--- src/rtl/rs_dec_syndrome.sv ---
// RS(32,28) CIRC syndrome calculator. It evaluates the received polynomial at alpha^0..alpha^3
// with Horner's rule over GF(2^8) (poly 0x11D) and presents S0..S3 once per completed frame.
module rs_dec_syndrome #(
   parameter int N_SYM = 32
) (
   input  logic       i_clk,
   input  logic       i_res,
   input  logic [7:0] i_sym,
   input  logic       i_sym_valid,
   input  logic       i_frame_start,
   input  logic       i_dec_ready,
   output logic [7:0] o_s0,
   output logic [7:0] o_s1,
   output logic [7:0] o_s2,
   output logic [7:0] o_s3,
   output logic       o_synd_sync,
   output logic       o_synd_nz,
   output logic       o_overrun,
   output logic       o_frame_err
);

   localparam int CNT_W = $clog2(N_SYM);
   localparam logic [CNT_W-1:0] LAST_CNT = CNT_W'(N_SYM - 1);

   // One shift-reduce step by alpha modulo x^8+x^4+x^3+x^2+1.
   function automatic logic [7:0] mul_alpha(input logic [7:0] x);
      return {x[6:0], 1'b0} ^ (x[7] ? 8'h1D : 8'h00);
   endfunction

   logic [7:0]       acc_q [4];
   logic [7:0]       acc_d [4];
   logic [7:0]       acc_nxt [4];
   logic [7:0]       s_q [4];
   logic [7:0]       s_d [4];
   logic [CNT_W-1:0] cnt_q, cnt_d;
   logic             in_frame_q, in_frame_d;
   logic             sync_q, sync_d;
   logic             nz_q, nz_d;
   logic             overrun_q, overrun_d;
   logic             frame_err_q, frame_err_d;

   always_comb begin
      acc_nxt[0] = acc_q[0] ^ i_sym;
      acc_nxt[1] = mul_alpha(acc_q[1]) ^ i_sym;
      acc_nxt[2] = mul_alpha(mul_alpha(acc_q[2])) ^ i_sym;
      acc_nxt[3] = mul_alpha(mul_alpha(mul_alpha(acc_q[3]))) ^ i_sym;
   end

   always_comb begin
      // NOTE: every variable gets a hold/idle default first, so no path can infer a latch.
      acc_d       = acc_q;
      s_d         = s_q;
      cnt_d       = cnt_q;
      in_frame_d  = in_frame_q;
      nz_d        = nz_q;
      sync_d      = 1'b0;
      overrun_d   = 1'b0;
      frame_err_d = 1'b0;

      if (i_sym_valid) begin
         if (i_frame_start) begin
            // A start inside a frame discards the partial frame and restarts at r31.
            for (int j = 0; j < 4; j++) acc_d[j] = i_sym;
            cnt_d       = CNT_W'(1);
            in_frame_d  = 1'b1;
            frame_err_d = in_frame_q;
         end else if (in_frame_q) begin
            acc_d = acc_nxt;
            if (cnt_q == LAST_CNT) begin
               s_d        = acc_nxt;
               nz_d       = |{acc_nxt[0], acc_nxt[1], acc_nxt[2], acc_nxt[3]};
               sync_d     = 1'b1;
               overrun_d  = ~i_dec_ready;
               in_frame_d = 1'b0;
               cnt_d      = '0;
            end else begin
               cnt_d = cnt_q + CNT_W'(1);
            end
         end else begin
            frame_err_d = 1'b1;
         end
      end
   end

   // NOTE: sequential state uses non-blocking assignments only, so every flop samples pre-edge values.
   always_ff @(posedge i_clk) begin
      if (i_res) begin
         for (int j = 0; j < 4; j++) begin
            acc_q[j] <= '0;
            s_q[j]   <= '0;
         end
         cnt_q       <= '0;
         in_frame_q  <= 1'b0;
         sync_q      <= 1'b0;
         nz_q        <= 1'b0;
         overrun_q   <= 1'b0;
         frame_err_q <= 1'b0;
      end else begin
         acc_q       <= acc_d;
         s_q         <= s_d;
         cnt_q       <= cnt_d;
         in_frame_q  <= in_frame_d;
         sync_q      <= sync_d;
         nz_q        <= nz_d;
         overrun_q   <= overrun_d;
         frame_err_q <= frame_err_d;
      end
   end

   assign o_s0        = s_q[0];
   assign o_s1        = s_q[1];
   assign o_s2        = s_q[2];
   assign o_s3        = s_q[3];
   assign o_synd_sync = sync_q;
   assign o_synd_nz   = nz_q;
   assign o_overrun   = overrun_q;
   assign o_frame_err = frame_err_q;

endmodule

--- config.mk ---
export PLATFORM = asap7
export DESIGN_NAME = rs_dec_syndrome
export DESIGN_NICKNAME = d
export VERILOG_FILES = /design/src/rtl/rs_dec_syndrome.sv
export SDC_FILE = /design/constraint.sdc
export NUM_CORES = 1
export LEC_CHECK = 0
export BUFFER_PORTS_ARGS = -buffer_cell BUFx2_ASAP7_75t_R
export CORE_AREA = 1.5 1.5 12.3 12.5
export CORNER = TC
export CTS_CLUSTER_SIZE = 28
export DETAILED_ROUTE_END_ITERATION = 10
export DIE_AREA = 0 0 13.8 14
export PLACE_DENSITY = 0.78
export SLEW_MARGIN = 30
export SYNTH_ARGS = -nofsm -noshare
export SYNTH_HDL_FRONTEND = slang
export SYNTH_SLANG_ARGS = --single-unit
--- constraint.sdc ---
# times in ps, capacitances in fF
create_clock -name i_clk -period 275 [get_ports i_clk]
set_input_delay 13.75 -clock i_clk [delete_from_list [all_inputs] [get_ports i_clk]]
set_output_delay 13.75 -clock i_clk [all_outputs]
set_load 0.5 [all_outputs]
Word level (Yosys, flattened, before mapping) --
Cells that the tools add are included.
Word-level totals: flip-flop bits (word level) 74, bits in latches 0, RAM bits 0, bits in read-only memories 0, bits of input ports 13, output and inout port bits 36, logic and storage cells 55, memories 0
Cells by class: add/sub/neg operators 1, $mul 0, divide/modulo/power cells 0, $lt $le $gt $ge 0, equality and inequality tests 1, shift operators 0, multiplexer cells 17, bitwise logic cells 15, reductions and logical operators 7
Operator list (count):
- $mux W32 | 2
- $xor A8 B5 Y8 | 6
- $mux W5 | 9
- $reduce_or A32 Y1 | 1
- $xor A8 B8 Y8 | 4
- $mux W1 | 6
- $add A5 B1 Y5 const B | 1
- $eq A5 B5 Y1 const B | 1
- $not A1 Y1 | 5
- $reduce_or A5 Y1 | 1
- $reduce_and A4 Y1 | 1
- $reduce_or A4 Y1 | 1
- $reduce_and A2 Y1 | 1
- $reduce_bool A2 Y1 | 1
- $reduce_or A2 Y1 | 1

Longest topological paths before layout --
Gate-level depths: netlist (run 1).
depth in word-level cells 9, depth in mapped cells 7, mapped depth without buffers 5

Worst setup path before layout (run 1) --
Ideal clock, no wire load.
path type register -> register, start point register cnt_q[0], end point register s_q (netlist bit o_s1[6]), setup time 17.1 ps, data arrival time 262.7 ps, data required time 257.9 ps, setup slack -4.9 ps, stages on the path, launching flop included 8, buffers on the path 2, period minus slack after synthesis 279.9 ps, cell sequence DFFHQNx1 -> OR5x1 -> OR4x1 -> BUFx6f -> BUFx2 -> NOR2x1 -> AO21x1 -> AND2x2
Between the ends: longest elaborated chain between the ends 2
Ends and longest elaborated chain:
- start, declared | line 35 | logic [CNT_W-1:0] cnt_q, cnt_d;
- start signal, assigned | line 101 | cnt_q <= cnt_d;
- $eq A5 B5 Y1 | line 69 | if (cnt_q == LAST_CNT) begin
- $reduce_and A4 Y1 (no source line)
- end signal, assigned by index | line 90 | s_q[j] <= '0;
- end signal, assigned | line 100 | s_q <= s_d;
- end, declared | line 33 | logic [7:0] s_q [4];
Every way passes these cells. A chain may end at the register's enable or synchronous reset.

Final worst setup path (run 1) --
start point register cnt_q[2], end point register s_q (netlist bit o_s0[2])
Same word-level chain as after synthesis.

==> impl_metrics.env, run 1 <==
export IMPL_run_status="finished clean"
export IMPL_timing_critical_path_slowest_cell_delay_ps=65
export IMPL_synth_seq_cells=74
export IMPL_critPathBufInv=1
export IMPL_worst_skew_pair_late_latency_ps=62
export IMPL_max_vdd_ir_drop_uv=5990
export IMPL_remaining_drc_errors=0
export IMPL_power_density_nw_per_um2=10500
export IMPL_floorplan_die_width_um=13.8
export IMPL_fin_ws_ps=1.46
export IMPL_holdPathStages=3
export IMPL_synth_nets=483
export IMPL_initial_utilization_pct=53.0
export IMPL_critical_path_cell_count=5
export IMPL_die_height_um=14
export IMPL_timing_final_max_slew_violations=0
export IMPL_number_of_global_route_vias_before_repair=3753
export IMPL_relSlewSlack_pct=73.9
export IMPL_synth_xor_xnor_area_share_pct=15.9
export IMPL_design_core_area_um2=116
export IMPL_fin_nets=537
export IMPL_period_needed_ps=274
export IMPL_gp_congestion=0.564
export IMPL_worstReg2RegEnd="o_s0[2]"
export IMPL_m2_length_um=474
export IMPL_drt_wl_total_um=1140
export IMPL_vias_per_cell=6.60
export IMPL_die_area_um2=193
export IMPL_via_count=4014
export IMPL_final_antenna_net_count=0
export IMPL_clk_pin_slew_ps=22
export IMPL_detail_route_wl_per_cell_um=1.88
export IMPL_skew_ps=3.60
export IMPL_hold_start="i_frame_start"
export IMPL_placement_setup_slack_ps=8.90
export IMPL_power_static_leakage_nw=63.1
export IMPL_end_kind="flip-flop"
export IMPL_grt_pass1_wl_um=1850
export IMPL_cp_arrival_ps=331
export IMPL_drv_cap=0
export IMPL_drive_gt1_share_pct=50.8
export IMPL_clk_root_buffer_cell="BUFx4_ASAP7_75t_R"
export IMPL_design_portCount=49
export IMPL_wl_m4_um=95
export IMPL_synth_simple_area_share_pct=19.9
export IMPL_synthesis_yosys_warnings=1
export IMPL_clock_sinks=74
export IMPL_detailedPlacementHpwl_um=862
export IMPL_seq_area_frac_synth_pct=35.1
export IMPL_path_class="reg2reg"
export IMPL_detailed_router_iteration_count_before_antenna_repair=4
export IMPL_first_iter_violations=107
export IMPL_sort_of_element_at_the_start_of_the_critical_path="flip-flop"
export IMPL_post_cts_setup_buffers=0
export IMPL_critPathMaxFanout=36
export IMPL_diodes=0
export IMPL_tritoncts="built"
export IMPL_all_layer_global_routing_usage_pct=7.28
export IMPL_postSynthAreaPerCell_um2=0.131
export IMPL_cts_buffers=9
export IMPL_critical_path_top_delay_family="simple AND/OR/NAND/NOR gates"
export IMPL_aggregate_negative_setup_slack_ps=0
export IMPL_placementRows=40
export IMPL_fillCellCount=592
export IMPL_timing_hold_worst_endpoint="in_frame_q"
export IMPL_reg2reg_slack_ps=1
export IMPL_list_of_cells_traversed_by_the_critical_path="OR5x1, OR4x1, BUFx10, OR2x2, OA211x2"
export IMPL_syn2layout_area_growth_pct=12.4
export IMPL_yosys_cell_types_count=32
export IMPL_worst_r2r_startpoint="cnt_q[2]"
export IMPL_synth_comb_area_leader="compound AO/OA/AOI/OAI gates"
export IMPL_grt_overflow_total=0
export IMPL_synthesis_instances=470
export IMPL_path_depth_of_the_worst_reg2reg_path=5
export IMPL_min_path_type="in2reg"
export IMPL_compound_gate_portion_of_the_synthesized_area_pct=20.0
export IMPL_grt_max_degree=37
export IMPL_htreeDepth=3
export IMPL_timing_final_crit_share_pct=99.5
export IMPL_routed_wl_m3_um=538
export IMPL_timing_worst_slew_pin_value_ps=83.6
export IMPL_setup_viol=0
export IMPL_critical_path_slowest_cell="DFFHQNx1_ASAP7_75t_R"
export IMPL_clk_path_buf_depth=2
export IMPL_maxClockFrequency_mhz=3660
export IMPL_adder_cell_area_share_of_the_yosys_netlist_pct=0
export IMPL_timing_hold_violations_final=0
export IMPL_syn_area_um2=61.5
export IMPL_port_buffers=48
export IMPL_cp_required_ps=333
export IMPL_grt_setup_unrepaired="true"
cell usage after synthesis (all sizes together):
master / n / share of area, %
AND2: 17 / 2.4
AND3: 9 / 1.3
AND4: 1 / 0.17
AO21: 19 / 2.7
AO22: 2 / 0.43
AO221: 1 / 0.24
AO222: 1 / 0.28
AOI21: 9 / 1.7
AOI211: 10 / 2.8
AOI221: 1 / 0.33
BUF: 39 / 5.0
DFFHQN: 74 / 35
INV: 57 / 4.1
NAND2: 31 / 4.4
NAND3: 1 / 0.26
NOR2: 21 / 3.0
OA21: 9 / 1.5
OA211: 45 / 8.5
OA22: 1 / 0.24
OA31: 1 / 0.36
OAI21: 2 / 0.38
OAI22: 2 / 0.47
OR2: 35 / 5.0
OR3: 9 / 1.3
OR4: 8 / 1.3
OR5: 4 / 0.76
XNOR2: 56 / 15
XOR2: 5 / 1.3
cell usage in the layout, fill, tap and decap left out, types with 2 or more instances in the layout:
cell and instances:
OA21x2_ASAP7_75t_R 9, OR5x1_ASAP7_75t_R 4, AND2x2_ASAP7_75t_R 17, AO22x1_ASAP7_75t_R 2, AOI211x1_ASAP7_75t_R 10, NOR2x1_ASAP7_75t_R 21, OR4x1_ASAP7_75t_R 8, DFFHQNx1_ASAP7_75t_R 73
BUFx10_ASAP7_75t_R 3, INVx1_ASAP7_75t_R 56, NAND2x1_ASAP7_75t_R 31, AOI21x1_ASAP7_75t_R 9, BUFx4_ASAP7_75t_R 9, OA211x2_ASAP7_75t_R 45, OAI22x1_ASAP7_75t_R 2, AND3x1_ASAP7_75t_R 9
OR2x2_ASAP7_75t_R 35, BUFx6f_ASAP7_75t_R 3, BUFx2_ASAP7_75t_R 57, XOR2x2_ASAP7_75t_R 5, AO21x1_ASAP7_75t_R 19, OAI21x1_ASAP7_75t_R 2, OR3x1_ASAP7_75t_R 9, XNOR2x2_ASAP7_75t_R 55
BUFx3_ASAP7_75t_R 23
registers in the layout, indices dropped and copies added, names as in the netlist:
name and count:
acc_q 32, cnt_q 5, in_frame_q 1, o_frame_err 1
o_overrun 1, o_s0 8, o_s1 8, o_s2 8
o_s3 8, o_synd_nz 1, o_synd_sync 1
kinds of logic after synthesis:
logic type | count (synthesis)
AO/OA/AOI/OAI | 103
XOR/XNOR | 61
buffers and inverters | 96
flip-flops | 74
AND/OR/NAND/NOR | 136
layer usage:
metal / global-route usage, % / vias to the layer above / part of all wire (%)
M7: 0 / - / 0
M6: 0 / 0 / 0
M5: 2.27 / 0 / 3.1
M4: 1.71 / 31 / 8.3
M3: 14.2 / 214 / 47
M2: 17.3 / 2126 / 41
M1: - / 1643 / -
per-stage QoR:
stage	hold slack, ps	cells	util (%)	total power (W)	area, µm²
after floorplan	15.6	470	-	0.000504	61.5
after global placement	37.0	585	57.5	0.000524	66.7
after detailed placement	37.0	585	57.5	0.000525	66.7
after CTS	0.124	606	59.3	0.000727	68.8
after global routing	1.20	608	59.5	0.000747	69.1
final	2.83	608	59.5	0.000725	69.1
tightest hold or removal path, cell delays in order:
cell                delay, ps
BUFx2_ASAP7_75t_R          24
AO21x1_ASAP7_75t_R         23
AND2x2_ASAP7_75t_R         18
repair_timing:
| action | CTS | global route |
|---|---|---|
| hold buffers | 6 | 2 |
| gates resized for setup | 0 | 3 |
| setup endpoints to repair | 0 | 29 |
| endpoints found under the hold margin | 12 | 2 |
report_power, final:
group	switching (W)	internal [W]	total (W)
combinational	0.0000757	0.0000908	0.000167
sequential	0.0000152	0.000333	0.000348
clock	0.000107	0.000104	0.000211
total	0.000197	0.000528	0.000725
final cells by class:
type / instances / area, µm² / area share [%]
inverters: 57 / 2.51 / 3.63
clock inverters: 1 / 0.0729 / 0.106
repair buffers: 82 / 6.66 / 9.65
clock buffers: 14 / 1.59 / 2.30
flip-flops and latches: 74 / 21.6 / 31.3
multi-input cells: 300 / 34.3 / 49.7
well taps: 80 / 2.33 / 3.38
worst max-delay path by stage:
stage                         start   endpoint
after floorplan            cnt_q[0]  o_synd_nz
after global placement    acc_q[14]  o_synd_nz
after detailed placement  acc_q[14]  o_synd_nz
after CTS                 acc_q[14]  o_synd_nz
after global routing       cnt_q[2]    o_s0[2]
final                      cnt_q[2]    o_s0[2]
No activity file was read; power rests on OpenSTA's default activity.
==> run 2: changes to the inputs <==
Settings changed: PLACE_DENSITY 0.78 to 0.76, RECOVER_POWER from default to 100.
==> run 2 against run 1 <==
Clock power is 27% higher; maximum frequency decreased by 0.60%; via count up 3.7%; clock skew is 0.30 ps higher; global-route usage about the same; wire length grew 2.6%; cell area increased by 1.1%; hold slack got worse by 0.43 ps; the run now ends with setup timing unresolved.
==> impl_metrics.env, run 2 (synthesis results as in run 1) <==
export IMPL_run_status="complete, but fails checks"
export IMPL_violations="setup timing"
export IMPL_vias_per_cell=6.81
export IMPL_all_layer_global_routing_usage_pct=7.29
export IMPL_syn2layout_area_growth_pct=13.7
export IMPL_detailedPlacementHpwl_um=858
export IMPL_grt_overflow_total=0
export IMPL_fin_nets=539
export IMPL_fin_ws_ps=-0.198
export IMPL_via_count=4161
export IMPL_number_of_global_route_vias_before_repair=3788
export IMPL_seq_power_share_pct=44.5
export IMPL_timing_critical_path_slowest_cell_delay_ps=66
export IMPL_grt_setup_unrepaired="true"
export IMPL_placementRows=40
export IMPL_critical_path_slowest_cell="DFFHQNx1_ASAP7_75t_R"
export IMPL_drive_gt1_share_pct=51.0
export IMPL_clock_sinks=74
export IMPL_largest_register="acc_q"
export IMPL_placement_setup_slack_ps=5.24
export IMPL_critPathBufInv=1
export IMPL_skew_ps=3.90
export IMPL_relSlewSlack_pct=65.8
export IMPL_clk_path_buf_depth=2
export IMPL_final_common_cell="DFFHQNx1_ASAP7_75t_R"
export IMPL_timing_final_crit_share_pct=100
export IMPL_initial_utilization_pct=53.0
export IMPL_switching_share_pct=26.2
export IMPL_diodes=0
export IMPL_die_area_um2=193
export IMPL_timing_final_max_slew_violations=0
export IMPL_drt_wl_total_um=1170
export IMPL_critPathMaxFanout=18
export IMPL_most_common_layout_cells="73 x DFFHQNx1_ASAP7_75t_R, 59 x BUFx2_ASAP7_75t_R, 56 x INVx1_ASAP7_75t_R"
export IMPL_path_class="reg2reg"
export IMPL_list_of_cells_traversed_by_the_critical_path="OR5x1, OR4x1, BUFx10, OR2x2, OA211x2"
export IMPL_final_antenna_net_count=0
export IMPL_cp_arrival_ps=334
export IMPL_grt_pass1_wl_um=1850
export IMPL_total_switching_power_w=0.000205
export IMPL_wl_m4_um=87
export IMPL_worst_skew_pair_late_latency_ps=64
export IMPL_largest_reg_flops=32
export IMPL_maxClockFrequency_mhz=3630
export IMPL_first_iter_violations=92
export IMPL_detail_route_wl_per_cell_um=1.92
export IMPL_design_portCount=49
export IMPL_clk_pin_slew_ps=24
export IMPL_die_height_um=14
export IMPL_clk_root_buffer_cell="BUFx4_ASAP7_75t_R"
export IMPL_aggregate_negative_setup_slack_ps=-0.198
export IMPL_routed_wl_m3_um=571
export IMPL_power_density_nw_per_um2=11200
export IMPL_cp_required_ps=334
export IMPL_detailed_router_iteration_count_before_antenna_repair=3
export IMPL_sort_of_element_at_the_start_of_the_critical_path="flip-flop"
export IMPL_period_needed_ps=275
export IMPL_timing_hold_violations_final=0
export IMPL_max_vdd_ir_drop_uv=5210
export IMPL_htreeDepth=3
export IMPL_cell_internal_pwr_w=0.000578
export IMPL_remaining_drc_errors=0
export IMPL_grt_max_degree=37
export IMPL_setup_viol=1
export IMPL_cts_buffers=9
export IMPL_m2_length_um=481
export IMPL_comb_power_share_pct=21.2
export IMPL_timing_worst_slew_pin_value_ps=109
export IMPL_port_buffers=48
export IMPL_power_static_leakage_nw=64.7
export IMPL_end_kind="flip-flop"
export IMPL_floorplan_die_width_um=13.8
export IMPL_hold_worst_slack_ps=2.40
export IMPL_min_path_type="in2reg"
export IMPL_gp_congestion=0.550
export IMPL_pwr_share_clk_pct=34.3
export IMPL_critical_path_top_delay_family="simple AND/OR/NAND/NOR gates"
export IMPL_drv_cap=0
export IMPL_design_core_area_um2=116
export IMPL_tritoncts="built"
==> run 2: cell count changes in the layout (fill, tap and decap cells not counted) <==
cell                previous run  this run
BUFx4f_ASAP7_75t_R             1         2
BUFx2_ASAP7_75t_R             57        59
BUFx3_ASAP7_75t_R             23        20
BUFx24_ASAP7_75t_R             0         1
BUFx10_ASAP7_75t_R             3         4
BUFx6f_ASAP7_75t_R             3         4
==> run 2: layout make-up <==
type / count / area [µm²]
clock inverters: 1 / 0.0729
well taps: 80 / 2.33
fillers: 588 / 46.2
repair buffers: 84 / 6.84
inverters: 57 / 2.51
multi-input cells: 300 / 34.3
clock buffers: 15 / 2.20
flip-flops and latches: 74 / 21.6
==> run 2: timing repair <==
action | CTS | global route
setup endpoints to repair | 0 | 29
endpoints found under the hold margin | 12 | 0
setup buffers | 0 | 3
hold buffers | 8 | 0
gates resized for setup | 0 | 6
==> run 2: stage by stage <==
step	util (%)	cell area [µm²]	total power [W]	cells
after floorplan	-	61.5	0.000504	470
after global placement	57.4	66.6	0.000522	583
after detailed placement	57.4	66.6	0.000524	583
after CTS	59.8	69.4	0.000782	607
after global routing	60.2	69.9	0.000801	611
final	60.2	69.9	0.000783	611
==> run 2: tightest hold or removal path: stages <==
cell,delay (ps)
BUFx2_ASAP7_75t_R,24
AO22x1_ASAP7_75t_R,25
AND2x2_ASAP7_75t_R,18
==> run 2: worst paths after layout <==
kind,from,cells after the start,end,slack (ps)
setup / recovery,cnt_q[2],5,o_s3[2],-0.2
hold / removal,i_sym[1],3,acc_q[25],2
setup reg to reg,cnt_q[2],5,o_s3[2],-0.2
hold reg to reg,o_s2[5],1,o_s2[5],60
==> run 2: metal layers <==
| metal | share of wire, % | track usage (%) | vias to the layer above |
|---|---|---|---|
| M1 | - | - | 1647 |
| M2 | 41 | 16.9 | 2281 |
| M3 | 49 | 14.5 | 204 |
| M4 | 7.4 | 1.79 | 29 |
| M5 | 2.9 | 2.27 | 0 |
| M6 | 0 | 0 | 0 |
| M7 | 0 | 0 | - |
==> run 2: power groups by stage <==
stage	clock (W)	combinational [W]	sequential, W
3_3_place_gp	0	0.000162	0.000361
5_1_grt	0.000279	0.000172	0.000349
2_1_floorplan	0	0.000146	0.000358
6_report	0.000269	0.000166	0.000348
3_5_place_dp	0	0.000163	0.000361
4_1_cts	0.000269	0.000165	0.000348
==> run 3: changes to the inputs <==
Settings changed: SETUP_SLACK_MARGIN from default to 40.0.
==> run 3 against run 2 <==
Wire length grew 0.94%; power shrank 4.1%; hold slack gained 2.0 ps; the run now ends clean; cell area rose by 1.7%; final cell count rose by 2.5%; sequential power hardly changed; critical endpoint is now o_synd_nz; critical path depth did not move; via count increased by 1.4%; clock-buffer cell count unchanged; largest power group unchanged; non-clock buffer count rose by 16.
==> impl_metrics.env, run 3 (synthesis results as in run 1) <==
export IMPL_aggregate_negative_setup_slack_ps=0
export IMPL_critPathCapture="o_synd_nz"
export IMPL_detailedPlacementHpwl_um=878
export IMPL_setup_viol=0
export IMPL_power_density_nw_per_um2=10600
export IMPL_sequential_cell_area_um2=21.6
export IMPL_fillCellCount=594
export IMPL_port_buffers=48
export IMPL_drv_cap=0
export IMPL_drt_wl_total_um=1190
export IMPL_final_antenna_net_count=0
export IMPL_syn2layout_area_growth_pct=15.6
export IMPL_grt_overflow_total=0
export IMPL_relSlewSlack_pct=52.3
export IMPL_vias_per_cell=6.74
export IMPL_cp_arrival_ps=328
export IMPL_design_portCount=49
export IMPL_run_status="finished clean"
export IMPL_drive_gt1_share_pct=52.4
export IMPL_cts_buffers=9
export IMPL_worst_skew_pair_late_latency_ps=63
export IMPL_largest_reg_flops=32
export IMPL_hold_worst_slack_ps=4.38
export IMPL_cp_required_ps=333
export IMPL_die_height_um=14
export IMPL_setup_worst_path_start="cnt_q[1]"
export IMPL_diodes=0
export IMPL_largest_register="acc_q"
export IMPL_number_of_global_route_vias_before_repair=3932
export IMPL_die_area_um2=193
export IMPL_most_common_layout_cells="74 x DFFHQNx1_ASAP7_75t_R, 66 x BUFx2_ASAP7_75t_R, 55 x INVx1_ASAP7_75t_R, 55 x XNOR2x2_ASAP7_75t_R, 45 x OA211x2_ASAP7_75t_R"
export IMPL_min_path_type="in2reg"
export IMPL_all_layer_global_routing_usage_pct=7.49
export IMPL_maxClockFrequency_mhz=3710
export IMPL_sort_of_element_at_the_start_of_the_critical_path="flip-flop"
export IMPL_placement_setup_slack_ps=13.6
export IMPL_grt_max_degree=37
export IMPL_clk_root_buffer_cell="BUFx4_ASAP7_75t_R"
export IMPL_design_core_area_um2=116
export IMPL_critPathMaxFanout=3
export IMPL_tritoncts="built"
export IMPL_timing_hold_violations_final=0
export IMPL_fin_nets=555
export IMPL_power_total_w=0.000751
export IMPL_grt_pass1_wl_um=1900
export IMPL_period_needed_ps=270
export IMPL_worst_r2r_startpoint="cnt_q[1]"
export IMPL_clock_sinks=74
export IMPL_clk_path_buf_depth=2
export IMPL_grt_setup_unrepaired="true"
export IMPL_power_static_leakage_nw=67.0
export IMPL_gp_congestion=0.564
export IMPL_timing_worst_slew_pin_value_ps=153
export IMPL_final_common_cell="DFFHQNx1_ASAP7_75t_R"
export IMPL_path_depth_of_the_worst_reg2reg_path=5
export IMPL_via_count=4218
export IMPL_timing_final_max_slew_violations=0
export IMPL_initial_utilization_pct=53.0
export IMPL_floorplan_die_width_um=13.8
export IMPL_placementRows=40
export IMPL_final_core_utilization_pct=61.2
export IMPL_multi_input_comb_area_um2=34.4
export IMPL_worstReg2RegEnd="o_synd_nz"
export IMPL_path_class="reg2reg"
export IMPL_max_vdd_ir_drop_uv=6030
export IMPL_skew_ps=3.76
export IMPL_end_kind="flip-flop"
export IMPL_clk_pin_slew_ps=22
export IMPL_fin_ws_ps=5.16
export IMPL_timing_final_crit_share_pct=98.1
export IMPL_first_iter_violations=97
export IMPL_remaining_drc_errors=0
export IMPL_detailed_router_iteration_count_before_antenna_repair=3
export IMPL_htreeDepth=3
export IMPL_detail_route_wl_per_cell_um=1.89
export IMPL_reg2reg_slack_ps=5
## run 3: layout make-up
type,instances,share of cell area [%]
clock buffer,15,2.65
inverter,57,3.55
multi-input combinational,300,48.4
sequential,74,30.4
tap,80,3.28
timing repair buffer,100,11.7
## run 3: metrics by stage
stage          area [µm²]  instances
2_1_floorplan        61.5        470
3_3_place_gp         67.1        588
3_5_place_dp         67.1        588
4_1_cts              70.7        620
5_1_grt              71.0        626
6_report             71.0        626
## run 3: critical path: stages, from the launching register on
cell and delay (ps):
DFFHQNx1_ASAP7_75t_R 56, OR5x1_ASAP7_75t_R 53, OR4x1_ASAP7_75t_R 53, OR3x1_ASAP7_75t_R 35
OR5x1_ASAP7_75t_R 41, OA31x2_ASAP7_75t_R 26
## run 3: where the power goes
part,switching (W),internal [W],leakage (nW)
combinational,0.0000767,0.0000935,48.2
sequential,0.0000150,0.000333,16.4
clock,0.000106,0.000126,2.44
## run 3: what timing repair did
item / in CTS / in global routing
hold buffers: 6 / 0
resized for setup: 8 / 5
endpoints found under the setup margin: 41 / 39
pin swaps: 10 / 6
gates cloned: 1 / 1
setup buffers: 10 / 5
hold endpoints to repair: 12 / 0
## run 3: worst min-delay path by stage
stage	start	to	slack (ps)	cells past startpoint
4_1_cts	i_sym[4]	acc_q[4]	3	3
5_1_grt	i_sym[1]	acc_q[25]	1	3
3_5_place_dp	i_dec_ready	o_overrun	38	3
3_3_place_gp	i_dec_ready	o_overrun	37	3
6_report	i_sym[4]	acc_q[4]	4	3
2_1_floorplan	i_sym_valid	o_frame_err	16	1
## run 3: per-layer routing
layer	wire, µm	part of all wire, %	up-vias	GRT usage (%)
M1	-	-	1679	-
M2	465	39	2284	16.5
M3	584	49	221	15.3
M4	101	8.5	34	2.52
M5	34	2.9	0	2.01
M6	0	0	0	0
M7	0	0	-	0
